### config.mk
export PLATFORM = ihp-sg13g2
export DESIGN_NAME = gray_count_decoder
export DESIGN_NICKNAME = d
export VERILOG_FILES = /design/src/rtl/gray_pkg.sv /design/src/rtl/gray_to_bin.sv /design/src/rtl/gray_count_decoder.sv
export SDC_FILE = /design/constraint.sdc
export NUM_CORES = 1
export LEC_CHECK = 0
export BUFFER_PORTS_ARGS = -buffer_cell sg13g2_buf_2
export CAP_MARGIN = 20
export CELL_PAD_IN_SITES_DETAIL_PLACEMENT = 0
export CELL_PAD_IN_SITES_GLOBAL_PLACEMENT = 1
export CORE_MARGIN = 20
export CORE_UTILIZATION = 47
export CTS_BUF_LIST = sg13g2_buf_4 sg13g2_buf_8
export CTS_CLUSTER_DIAMETER = 50
export DETAILED_ROUTE_END_ITERATION = 7
export PLACE_DENSITY_LB_ADDON = 0.1
export SYNTH_ARGS = -nofsm -noshare
export SYNTH_HDL_FRONTEND = slang
export SYNTH_SLANG_ARGS = --single-unit
### constraint.sdc
create_clock -name clk -period 1.7 [get_ports clk]
set_input_delay 0.17 -clock clk [delete_from_list [all_inputs] [get_ports clk]]
set_output_delay 0.17 -clock clk [all_outputs]
set_load 0.01 [all_outputs]
### src/rtl/gray_pkg.sv
// rtl/gray_pkg.sv - shared types and helpers for Gray-code count handling
//
// Contents:
//   state_t   decoder FSM state encoding (IDLE, TRACK, RESYNC)
//   popcount  number of set bits in a 32-bit word
//   bin2gray  binary to Gray conversion, also used by benches
package gray_pkg;

  typedef enum logic [1:0] {
    ST_IDLE   = 2'd0,
    ST_TRACK  = 2'd1,
    ST_RESYNC = 2'd2
  } state_t;

  // Callers zero-extend narrower words; 6 bits hold counts up to 32.
  function automatic logic [5:0] popcount(input logic [31:0] v);
    logic [5:0] c;
    c = '0;
    for (int i = 0; i < 32; i++) begin
      c = c + {5'd0, v[i]};
    end
    return c;
  endfunction

  function automatic logic [31:0] bin2gray(input logic [31:0] b);
    return b ^ (b >> 1);
  endfunction

endpackage

### src/rtl/gray_to_bin.sv
// rtl/gray_to_bin.sv - combinational W-bit Gray to binary decoder
//
// Ports:
//   g  in   W  Gray-coded word
//   b  out  W  binary value, b[i] = XOR of g[W-1:i]
module gray_to_bin #(
  parameter int W = 4
) (
  input  logic [W-1:0] g,
  output logic [W-1:0] b
);

  // Each binary bit is the parity of all Gray bits at or above it.
  always_comb begin
    b = '0;
    for (int i = 0; i < W; i++) begin
      b[i] = ^(g >> i);
    end
  end

endmodule

### src/rtl/gray_count_decoder.sv
// rtl/gray_count_decoder.sv - Gray count sampler, legality checker and extended counter
//
// Ports:
//   clk       in   1   clock, rising edge
//   rst       in   1   asynchronous active-high reset
//   gray_in   in   W   sampled Gray word
//   gray_vld  in   1   sample strobe
//   bin       out  W   binary value of last accepted sample
//   ext       out  EW  extended forward count
//   inc       out  1   pulse: legal +1 step accepted while tracking
//   err       out  1   pulse: illegal transition seen
//   locked    out  1   high while tracking
module gray_count_decoder #(
  parameter int W      = 4,
  parameter int EW     = 16,
  parameter int LOCK_N = 2
) (
  input  logic          clk,
  input  logic          rst,
  input  logic [W-1:0]  gray_in,
  input  logic          gray_vld,
  output logic [W-1:0]  bin,
  output logic [EW-1:0] ext,
  output logic          inc,
  output logic          err,
  output logic          locked
);

  import gray_pkg::*;

  localparam int CW = $clog2(LOCK_N + 1);

  state_t          state;
  logic [W-1:0]    prev_g;
  logic [W-1:0]    prev_b;
  logic [W-1:0]    b_dec;
  logic [W-1:0]    d;
  logic [5:0]      hd;
  logic            hold;
  logic            fwd;
  logic [CW-1:0]   good_cnt;
  logic [CW-1:0]   good_nxt;
  logic            carry;
  logic [EW-1:0]   relock_ext;

  gray_to_bin #(.W(W)) u_dec (
    .g (gray_in),
    .b (b_dec)
  );

  assign hd   = popcount(32'(gray_in ^ prev_g));
  assign d    = b_dec - prev_b;
  assign hold = (hd == 6'd0);
  assign fwd  = (hd == 6'd1) && (d == W'(1));

  assign good_nxt = good_cnt + CW'(1);

  // On re-lock the low bits jump to the current value; if that value is
  // numerically below the old low bits the counter must have wrapped while
  // we were resyncing, so carry once into the upper part. Written with
  // shifts so EW == W needs no empty slice.
  assign carry      = (b_dec < ext[W-1:0]);
  assign relock_ext = (((ext >> W) + EW'(carry)) << W) | EW'(b_dec);

  always_ff @(posedge clk or posedge rst) begin
    if (rst) begin
      state    <= ST_IDLE;
      prev_g   <= '0;
      prev_b   <= '0;
      bin      <= '0;
      ext      <= '0;
      good_cnt <= '0;
      inc      <= 1'b0;
      err      <= 1'b0;
      locked   <= 1'b0;
    end else begin
      inc <= 1'b0;
      err <= 1'b0;
      if (gray_vld) begin
        // History follows every sample, bad ones included, so the next
        // step is judged against what was actually seen last.
        prev_g <= gray_in;
        prev_b <= b_dec;
        bin    <= b_dec;
        case (state)
          ST_IDLE: begin
            ext    <= EW'(b_dec);
            state  <= ST_TRACK;
            locked <= 1'b1;
          end
          ST_TRACK: begin
            if (fwd) begin
              ext <= ext + EW'(1);
              inc <= 1'b1;
            end else if (!hold) begin
              err      <= 1'b1;
              good_cnt <= '0;
              state    <= ST_RESYNC;
              locked   <= 1'b0;
            end
          end
          ST_RESYNC: begin
            if (fwd) begin
              if (good_nxt == CW'(LOCK_N)) begin
                ext      <= relock_ext;
                good_cnt <= '0;
                state    <= ST_TRACK;
                locked   <= 1'b1;
              end else begin
                good_cnt <= good_nxt;
              end
            end else if (!hold) begin
              err      <= 1'b1;
              good_cnt <= '0;
            end
          end
          default: begin
            state  <= ST_IDLE;
            locked <= 1'b0;
          end
        endcase
      end
    end
  end

endmodule

After elaboration in Yosys (flattened, before gate mapping). Cells that the tools add are included.

Flip-flop bits (word level): 31. Input port bits: 7. Output and inout bits: 23. Word-level logic and storage cells: 95.

Add/sub/neg operators: 35. Order comparisons: 1. Equality and inequality tests: 10. Mux-type cells: 26. Bitwise gates (word level): 2. Reduce and logical (&&, ||, !) cells: 13.

Operators by type and width (number): $add A6 B1 Y6 const B (26); $mux W16 (3); $pmux W16 S3 (1); $add A16 B1 Y16 const B (1); $mux W2 (8); $or A16 B4 Y16 (1); $reduce_xor A4 Y1 (4); $add A12 B1 Y12 (1); $mux W1 (11); $ne A2 B2 Y1 const B (5); $reduce_and A5 Y1 (2); $add A5 B1 Y6 const B (1); $eq A6 B1 Y1 const B (1); $logic_not A6 Y1 (1); $pmux W2 S3 (1); $add A4 B1 Y5 const B (1); $add A3 B1 Y4 (1); $eq A2 B2 Y1 const B (2); $eq A4 B1 Y1 const B (1); $lt A4 B4 Y1 (1); $pmux W2 S2 (1); $sub A4 B4 Y4 (1); $xor A4 B4 Y4 (1); $add A2 B1 Y3 (1); other kinds (10) (10).

Longest topological paths before layout. Gate-level depths: netlist (run 1).

Depth in word-level cells: 37. Depth in mapped cells: 10. Gate-level depth less buffers: 8.

By module. A second synthesis (run 1) with hierarchy kept.

Cells, all modules: 245. Area, all modules: 3592.4 µm².

By module, submodules not included: gray_count_decoder (times used 1, cells an instance 240, area an instance 3527.0 µm², sequential area each 1469.7 µm²); gray_to_bin (times used 1, cells an instance 5, area an instance 65.3 µm², sequential area each 0.0 µm²).

Worst setup path after synthesis (run 1). No wires, ideal clock.

Kind: in2reg. Start: in gray_in[2]. End: reg ext[11]. Library setup time: 0.119 ns. Data arrival time: 1.427 ns. Data required time: 1.581 ns. Path slack: 0.154 ns. Cell stages on the path: 9. Path buffers: 1. Cell sequence: buf_8 -> xnor2_1 -> xnor2_1 -> o21ai_1 -> a22oi_1 -> a221oi_1 -> nand2b_2 -> nand3_1 -> a21o_1.

Cells in the longest elaborated chain, start to end: 35. Elaborated cells on any way between the ends: 47. Those cells by class: add/sub (32); order compare (1); eq/ne (4); mux (3); bitwise (2); reduce/logical (5).

Ends and longest elaborated chain: from (decl) (RTL line gray_count_decoder.sv:20) `input logic [W-1:0] gray_in,`; $xor A4 B4 Y4 (RTL line gray_count_decoder.sv:51) `assign hd = popcount(32'(gray_in ^ prev_g));`; $add A2 B1 Y3 (RTL line gray_pkg.sv:20) `c = c + {5'd0, v[i]};`; $add A3 B1 Y4 (RTL line gray_pkg.sv:20); $add A4 B1 Y5 (RTL line gray_pkg.sv:20); $add A5 B1 Y6 (RTL line gray_pkg.sv:20); $add A6 B1 Y6 (26 in a row) (RTL line gray_pkg.sv:20); $eq A6 B1 Y1 (RTL line gray_count_decoder.sv:54) `assign fwd = (hd == 6'd1) && (d == W'(1));`; $logic_and A1 B1 Y1 (RTL line gray_count_decoder.sv:54); $ne A2 B2 Y1 (no line); $reduce_and A5 Y1 (no line); to (signal assigned) (RTL line gray_count_decoder.sv:87) `ext <= EW'(b_dec);`; to (signal assigned) (RTL line gray_count_decoder.sv:93) `ext <= ext + EW'(1);`; to (signal assigned) (RTL line gray_count_decoder.sv:105) `ext <= relock_ext;`; to (decl) (RTL line gray_count_decoder.sv:23) `output logic [EW-1:0] ext,`.

Parallel ways exist; a longest one is shown, timed or not. The select of a mux whose other input is x is not followed. A chain may end at the register's enable or synchronous reset.

Worst setup path in the final report (run 1).
Start: reg ext[1]. End: reg ext[9].

Cells in the longest elaborated chain, start to end: 6. Elaborated cells on any way between the ends: 8. Those cells by class: add/sub (2); order compare (1); mux (4); bitwise (1).

Ends and longest elaborated chain: $lt A4 B4 Y1 (RTL line gray_count_decoder.sv:62) `assign carry = (b_dec < ext[W-1:0]);`; $add A12 B1 Y12 (RTL line gray_count_decoder.sv:63) `assign relock_ext = (((ext >> W) + EW'(carry)) << W) | EW'(b_dec);`; $or A16 B4 Y16 (RTL line gray_count_decoder.sv:63); $mux W16 (RTL line gray_count_decoder.sv:104) `if (good_nxt == CW'(LOCK_N)) begin`; $mux W16 (RTL line gray_count_decoder.sv:103) `if (fwd) begin`; $pmux W16 S3 * (RTL line gray_count_decoder.sv:85) `case (state)`.

Every way passes the cells marked *; elsewhere a longest branch is shown, timed or not. The select of a mux whose other input is x is not followed.

==> impl_metrics.ini, run 1 <==
[floorplan]
ios = 30
initial_core_util_pct = 49.7
taps = 0
core_area_um2 = 7930
rows = 23
die_h_um = 132
dieArea_um2 = 17300
die_w_um = 132

[grt]
grt_pass1_vias = 2164
grtUsageTotal_pct = 6.66
grt_first_pass_wirelength_um = 12900
antenna_found_initial = 0
grt_overflow_total = 0
grt_max_degree = 9

[worst_setup_path]
cp.arrival_ns = 1.68
crit_fanout = 7
start_kind = flop
r2r_cells = 10
end_kind = flop
reg2reg_slack_ns = 0.12
r2r-end = ext[9]
r2r-start = ext[1]
crit_required_ns = 1.80
path_class = flop to flop

[pwr]
combPwrFrac_pct = 36.8
p_switching_mw = 0.851
peakVddDrop_uv = 9360
internal_power_mw = 1.68
p_leak_nw = 230
power.density_nw_per_um2 = 560
clockPowerShare_pct = 14.5
switching_share_pct = 33.7
p_seq_share_pct = 48.7

[flow_run]
maxCapViolCount = 0

[logic_synthesis]
synth-seq-cells = 29
synth_area_leaders = dfrbpq_1, o21ai_1, nor2_1
syn_area_um2 = 3940
ys_types = 35
synthesis.nets = 288
yosys.area.top_type = dfrbpq_1
synth_top_area_share_pct = 36.0
ys_seq_area_share_pct = 36.0
synth_cells = 281
synth_area_per_cell_um2 = 14.0
synthFlopType = dfrbpq_1
yosysWarnings = 1

[sta]
layout_min_cycle_time_ns = 1.58
worstMarginPinSlew_ns = 0.329
drv_fanout = 0
drv_slew = 0
rsz0062_at_grt = no
skew_ns = 0.00444
finalSetupViolCount = 0
holdWs_ns = 0.196
slew_headroom_pct = 86.9
fmax_mhz = 631
min_period_over_period_pct = 93.2
hold_viol = 0
finalSetupTns_ns = 0

[routing]
firstDrtPassIters = 4
drc = 0
metal2Wirelength_um = 4190
vias = 2220
antenna_left = 0
vias_per_cell = 6.42
wl_metal4_um = 199
drtIter0Drc = 94
wl_um = 8170
wl_metal3_um = 3780
wire_per_inst_um = 23.6

[worst_hold_path]
hold_class = input port to flop
hold-path-endpoint = prev_g[1]
min_path_cells = 2
hp-start = gray_in[1]

[final_layout]
fillers = 475
seq_area_um2 = 1420
multiInputGateArea_um2 = 2310
fin_nets = 352
diodes = 0
drive_above_1_share_pct = 17.6
area_growth_pct = 14.4

[clock_tree]
cts_tree = built
cts.sinks = 29
numCtsBuffers = 9
clock_path_buffers = 2
cts.clk_slew.worst_paths_ns = 0.04
root_buffer = buf_4
clk_latency_ns = 0.23
htree_levels = 3

[placed_design]
port_buffers = 29
routabilityCongestion = 0.489
dp_hpwl_um = 6460

[outcome]
outcome = complete, no violations
-- timing repair --
item | CTS | global route
hold buffers | 0 | 0
resized for setup | 0 | 5
endpoints found under the setup margin | 0 | 6
setup buffers | 0 | 5
-- critical path, stage by stage, from the launching register on --
cell	delay, ns
dfrbpq_1	0.24
inv_2	0.07
a21o_1	0.14
a221oi_1	0.21
a221oi_1	0.20
buf_2	0.15
buf_1	0.09
o21ai_1	0.10
nand2_1	0.07
o21ai_1	0.10
nand2b_1	0.09
-- worst max-delay path by stage --
stage	startpoint	endpoint
floorplan	gray_in[2]	ext[11]
global placement	gray_in[0]	ext[10]
detailed placement	gray_in[0]	ext[10]
global route	prev_g[3]	ext[3]
finish	ext[1]	ext[9]
CTS	ext[1]	ext[8]
-- Yosys cell counts, types with 7 or more instances --
cell / number
a21o_1: 9
a21oi_1: 16
a221oi_1: 8
a22oi_1: 8
buf_1: 7
dfrbpq_1: 29
inv_1: 11
nand2_1: 21
nand2b_1: 14
nand3_1: 9
nor2_1: 29
nor3_1: 18
nor4_1: 12
o21ai_1: 33
xnor2_1: 8
xor2_1: 7
-- placed cells by master, fill, tap and decap left out, drive strengths merged, types with 7 or more instances in the layout --
master / n
a21oi: 17
nand2: 22
a22oi: 8
inv: 15
nand2b: 15
a221oi: 8
o21ai: 33
nor2: 29
nor3: 18
a21o: 9
dfrbpq: 29
buf: 75
xnor2: 8
nand3: 9
nor4: 12
xor2: 7
-- sequential cells by signal (all words and copies together) (netlist names) --
name and cells:
inc 1, err 1, state 1, prev_b 3, prev_g 4, locked 1
ext 16, good_cnt 2
-- cell families after synthesis --
logic type	synth area share (%)
and+or+nand+nor	29.9
AOI/OAI and AO/OA	19.7
DFF	36.0
buffers and inverters	5.98
xor gates and xnor gates	5.52
muxes	2.85
-- routing by layer --
metal	vias to the layer above	share of wire (%)	track usage [%]
Metal5	-	0	0
Metal4	0	2.4	0
Metal3	39	46	11.1
Metal2	1019	51	16.2
Metal1	1162	-	-
-- power by group through the flow --
stage | logic [mW] | registers, mW | clock network [mW]
floorplan | 0.613 | 1.23 | 0
global placement | 0.917 | 1.23 | 0
finish | 0.931 | 1.23 | 0.367
CTS | 0.922 | 1.23 | 0.380
global route | 1.03 | 1.25 | 0.411
detailed placement | 0.915 | 1.24 | 0
-- through the flow --
| stage | area, µm² | power [mW] | std cells | worst slack, ns | utilization (%) |
|---|---|---|---|---|---|
| finish | 4510 | 2.53 | 346 | 0.116 | 56.9 |
| global route | 4510 | 2.69 | 346 | 0.00928 | 56.9 |
| CTS | 4450 | 2.53 | 341 | 0.0222 | 56.2 |
| detailed placement | 4310 | 2.15 | 329 | 0.0104 | 54.3 |
| global placement | 4310 | 2.15 | 329 | 0.0210 | 54.3 |
| floorplan | 3940 | 1.84 | 281 | 0.154 | - |
-- area by class of cell --
type	instances	share of cell area [%]
inverter	12	1.53
timing repair buffer	66	12.6
clock inverter	3	0.362
sequential	29	31.5
clock buffer	9	2.90
multi-input combinational	227	51.1
Power figures use the tool's default switching activity.
==> run 2, diff against run 1 <==
==> constraint.sdc (replaced) <==
create_clock -name clk -period 1.7 [get_ports clk]
set_input_delay 0.085 -clock clk [delete_from_list [all_inputs] [get_ports clk]]
set_output_delay 0.085 -clock clk [all_outputs]
set_load 0.01 [all_outputs]
==> run 2 against run 1 <==
  * Final cell count decreased by 2.9%
  * Sequential share of layout area rose by 0.66 points
  * Via count decreased by 0.95%
  * Design area down 2.1%
  * Clock-buffer cell count is the same
  * Maximum frequency grew 1.8%
  * Worst hold slack worse by 0.089 ns
  * Worst setup slack improved by 0.029 ns
  * Flip-flop and latch count did not move
  * Power down 1.2%
  * First-iteration DRC count increased by 71%
  * Core utilization decreased by 1.2 points
  * Critical path type unchanged
==> impl_metrics.ini, run 2 (synthesis gave the netlist of run 1 again) <==
[outcome]
outcome = complete, no violations

[sta]
layout_min_cycle_time_ns = 1.55
finalSetupViolCount = 0
finalWorstSetupSlack_ns = 0.145
min_period_over_period_pct = 91.5
hold_viol = 0
fmax_mhz = 643
worstMarginPinSlew_ns = 0.244
rsz0062_at_grt = no
drv_slew = 0
skew_ns = 0.00409
slew_headroom_pct = 90.3
finalSetupTns_ns = 0
drv_fanout = 0

[floorplan]
core_area_um2 = 7930
initial_core_util_pct = 49.7
dieArea_um2 = 17300
ios = 30
rows = 23
die_w_um = 132
die_h_um = 132
taps = 0

[placed_design]
dp_hpwl_um = 6440
placed_cell_area_um2 = 4240
place_inst = 322
pre_cts_slack_ns = 0.0422
routabilityCongestion = 0.489
port_buffers = 29

[worst_setup_path]
r2r_cells = 9
crit_required_ns = 1.80
crit_chain = xor2_1 -> and2_1 -> a221oi_1 -> a21o_1 -> a21o_1 -> buf_8 -> o21ai_1 -> o21ai_1 -> a22oi_1
slowest_stage = xor2_1
crit_fanout = 7
critical_path.max_stage_delay_ns = 0.23
start_kind = flop
path_class = flop to flop
end_kind = flop
r2r-end = ext[3]
r2r-start = prev_g[3]
cp.arrival_ns = 1.65
reg2reg_slack_ns = 0.15

[final_layout]
reg_top3 = ext: 16 flops, prev_g: 4 flops, prev_b: 3 flops
fin_nets = 342
final_cells = 336
final_common_cell = o21ai_1
top_register = ext
area_growth_pct = 12.0
design_area_um2 = 4420
final_cell_mix = o21ai_1, buf_2, dfrbpq_1
drive_above_1_share_pct = 16.4
largest_register_ffs = 16
diodes = 0

[clock_tree]
cts.clk_slew.worst_paths_ns = 0.04
htree_levels = 3
holdBufCountCts = 0
cts_tree = built
cts.sinks = 29
clock_path_buffers = 2
clk_latency_ns = 0.22
root_buffer = buf_4
numCtsBuffers = 9

[routing]
firstDrtPassIters = 4
wl_um = 8160
wire_per_inst_um = 24.3
vias = 2199
drtIter0Drc = 161
vias_per_cell = 6.54
antenna_left = 0
drc = 0

[grt]
grt_first_pass_wirelength_um = 13000
grt_overflow_total = 0
grt_max_degree = 9
antenna_found_initial = 0
grtUsageTotal_pct = 6.66
grt_pass1_vias = 2094

[pwr]
power.density_nw_per_um2 = 565
internal_power_mw = 1.66
clockPowerShare_pct = 14.9
p_switching_mw = 0.837
p_leak_nw = 232
switching_share_pct = 33.5
p_seq_share_pct = 49.1
peakVddDrop_uv = 6770
p_total_mw = 2.50
combPwrFrac_pct = 36.0

[worst_hold_path]
min_path_cells = 2
hp-start = gray_in[0]
hold-path-endpoint = prev_g[0]
hold_class = input port to flop

[flow_run]
maxCapViolCount = 0
==> run 2: changes by cell type in the layout (fill, tap and decap cells not counted), sizes merged <==
cell,previous run,this run
buf,75,65
==> run 2: critical path: cells and delay by family, from the launching register on <==
kind	cells	cell delay, ns
AO/OA/AOI/OAI	6	0.76
AND/OR/NAND/NOR	1	0.14
buffers and inverters	1	0.11
XOR/XNOR	1	0.23
flip-flops	1	0.20
==> run 2: how the worst max path moves through the flow <==
stage	startpoint	end	slack, ns	depth (start not counted)
after floorplan	gray_in[2]	ext[11]	0.24	9
after global placement	gray_in[0]	ext[11]	0.03	11
after detailed placement	gray_in[0]	ext[11]	0.04	11
after CTS	ext[1]	ext[11]	0.06	9
after global routing	prev_g[3]	ext[3]	0.001	9
final	prev_g[3]	ext[3]	0.15	9
==> run 2: final cells by class <==
class / count / area (µm²)
clock inverter: 3 / 16.3
fill: 483 / 3510
clock buffer: 9 / 131
sequential: 29 / 1420
timing repair buffer: 56 / 488
inverter: 12 / 67.1
multi-input combinational: 227 / 2300
==> run 2: stage by stage <==
step	hold WS [ns]	util, %
CTS	0.0958	55.3
global placement	0.271	53.5
finish	0.107	55.7
global route	0.0855	55.7
floorplan	0.196	-
detailed placement	0.270	53.5
==> run 2: timing repair <==
item / 4_1_cts / 5_1_grt
gates resized for setup: 0 / 3
endpoints found under the setup margin: 0 / 13
setup buffers: 0 / 2
==> run 2: power groups by stage <==
stage	sequential [mW]	clock [mW]	combinational [mW]
after floorplan	1.23	0	0.613
after CTS	1.23	0.379	0.904
after detailed placement	1.24	0	0.898
after global routing	1.24	0.417	1.01
final	1.23	0.371	0.899
after global placement	1.24	0	0.903
==> run 2: routing by layer <==
metal   vias up  wire length, µm  part of all wire [%]  GRT usage [%]
Metal3       84             3760                    46           10.8
Metal1     1138                -                     -              -
Metal2      974             3990                    49           16.6
Metal5        -                5                 0.061              0
Metal4        3              402                   4.9              0
==> run 3, diff against run 2 <==
--- a/config.mk
+++ b/config.mk
@@ -9,7 +9,7 @@
 export CAP_MARGIN = 20
 export CELL_PAD_IN_SITES_DETAIL_PLACEMENT = 0
 export CELL_PAD_IN_SITES_GLOBAL_PLACEMENT = 1
-export CORE_MARGIN = 20
+export CORE_MARGIN = 18
 export CORE_UTILIZATION = 47
 export CTS_BUF_LIST = sg13g2_buf_4 sg13g2_buf_8
 export CTS_CLUSTER_DIAMETER = 50
==> constraint.sdc (replaced) <==
create_clock -name clk -period 1.7 [get_ports clk]
set_input_delay 0.17 -clock clk [delete_from_list [all_inputs] [get_ports clk]]
set_output_delay 0.17 -clock clk [all_outputs]
set_load 0.01 [all_outputs]
==> run 3 against run 2 <==
  * Clock-buffer cell count stayed put
  * Via count is 2.1% higher
  * Register-to-register slack worse by 0.02 ns
  * Non-clock buffer count is 11 higher
  * Wire length is 1.3% higher
  * Worst hold slack better by 0.043 ns
  * First-iteration DRC count is 19% lower
  * Sequential power hardly changed
  * Die area is 6.0% lower
  * Critical path depth stayed put
  * Design area is 2.5% higher
  * Critical path type unchanged
  * Highest routed layer unchanged
==> impl_metrics.ini, run 3 (synthesis gave the netlist of run 1 again) <==
[placed_design]
routabilityCongestion = 0.483
port_buffers = 29
placed_cell_area_um2 = 4330
place_inst = 332
dp_hpwl_um = 6500

[worst_setup_path]
r2r-start = ext[1]
crit_required_ns = 1.81
slowest_stage = dfrbpq_2
path_class = flop to flop
r2r-end = ext[11]
crit_family = compound AO/OA/AOI/OAI gates
end_kind = flop
start_kind = flop
critPathBufInv = 3
cp.arrival_ns = 1.68
path_depth = 9
critPathLaunch = ext[1]
endpoint = ext[11]
reg2reg_slack_ns = 0.13
r2r_cells = 9
crit_fanout = 6
crit_chain = inv_1 -> a21o_1 -> a221oi_1 -> a221oi_1 -> buf_2 -> buf_1 -> o21ai_1 -> nand3_1 -> a21o_1
critical_path.max_stage_delay_ns = 0.21

[clock_tree]
cts_tree = built
cts.sinks = 29
htree_levels = 3
holdBufCountCts = 0
clk_latency_ns = 0.22
clock_path_buffers = 2
cts.clk_slew.worst_paths_ns = 0.04
root_buffer = buf_4
numCtsBuffers = 9

[grt]
grt_pass1_vias = 2295
antenna_found_initial = 0
grt_first_pass_wirelength_um = 13800
grt_max_degree = 9
grt_overflow_total = 0
grtUsageTotal_pct = 7.64

[final_layout]
final_common_cell = o21ai_1
top_register = ext
largest_register_ffs = 16
reg_top3 = ext: 16 flops, prev_g: 4 flops, prev_b: 3 flops
final_cell_mix = o21ai_1, buf_2, buf_1
final_cells = 347
area_growth_pct = 14.9
diodes = 0
design_area_um2 = 4530
drive_above_1_share_pct = 17.0
fin_nets = 353

[pwr]
power.density_nw_per_um2 = 562
peakVddDrop_uv = 4360
p_total_mw = 2.55
p_leak_nw = 228

[routing]
drc = 0
vias_per_cell = 6.47
vias = 2246
drtIter0Drc = 131
wl_metal4_um = 228
highest_layer = Metal5
wire_per_inst_um = 23.8
wl_um = 8260
metal2Wirelength_um = 4210
firstDrtPassIters = 4
wl_metal3_um = 3770
antenna_left = 0

[sta]
layout_min_cycle_time_ns = 1.57
rsz0062_at_grt = no
drv_slew = 0
finalSetupViolCount = 0
fmax_mhz = 637
min_period_over_period_pct = 92.4
worstMarginPinSlew_ns = 0.271
hold_viol = 0
drv_fanout = 0
slew_headroom_pct = 89.2
skew_ns = 0.00745
finalSetupTns_ns = 0

[floorplan]
taps = 0
core_area_um2 = 7930
ios = 30
die_w_um = 128
rows = 23
dieArea_um2 = 16300
die_h_um = 128
initial_core_util_pct = 49.7

[outcome]
outcome = complete, no violations

[flow_run]
maxCapViolCount = 0

[worst_hold_path]
hold_class = input port to flop
==> run 3: routing by layer <==
metal   GRT usage [%]  vias up
Metal1              -     1160
Metal2           19.1     1032
Metal3           12.1       48
Metal4          0.176        6
Metal5              0        -
==> run 3: how the worst min path moves through the flow <==
stage	from	end	slack, ns	depth (start not counted)
floorplan	good_cnt[1]	good_cnt[1]	0.26	1
finish	gray_vld	prev_b[2]	0.15	2
global route	gray_vld	prev_b[2]	0.14	2
global placement	good_cnt[1]	good_cnt[1]	0.27	1
detailed placement	good_cnt[1]	good_cnt[1]	0.27	1
CTS	gray_vld	prev_b[2]	0.14	2
==> run 3: where the power goes <==
group | switching [mW] | internal [mW] | total [mW]
clock | 0.175 | 0.198 | 0.373
combinational | 0.560 | 0.375 | 0.935
sequential | 0.127 | 1.11 | 1.24
==> run 3: metrics by stage <==
| step | utilization [%] | hold WS [ns] | setup WS [ns] |
|---|---|---|---|
| 6_report | 57.1 | 0.150 | 0.130 |
| 5_1_grt | 57.1 | 0.139 | 0.00699 |
| 4_1_cts | 56.5 | 0.138 | 0.0768 |
| 3_5_place_dp | 54.6 | 0.268 | 0.0136 |
| 3_3_place_gp | 54.6 | 0.268 | 0.0173 |
| 2_1_floorplan | - | 0.256 | 0.154 |
==> run 3: what timing repair did <==
item	in CTS	in global routing
gates resized for setup	0	5
setup buffers	0	3
setup endpoints to repair	0	11
==> run 3: cell type report <==
type                            count  area, µm²
Multi-Input combinational cell    227       2310
Inverter                           12       67.1
Fill cell                         473       3400
Timing Repair Buffer               67        584
Clock inverter                      3       16.3
Sequential cell                    29       1420
Clock buffer                        9        131
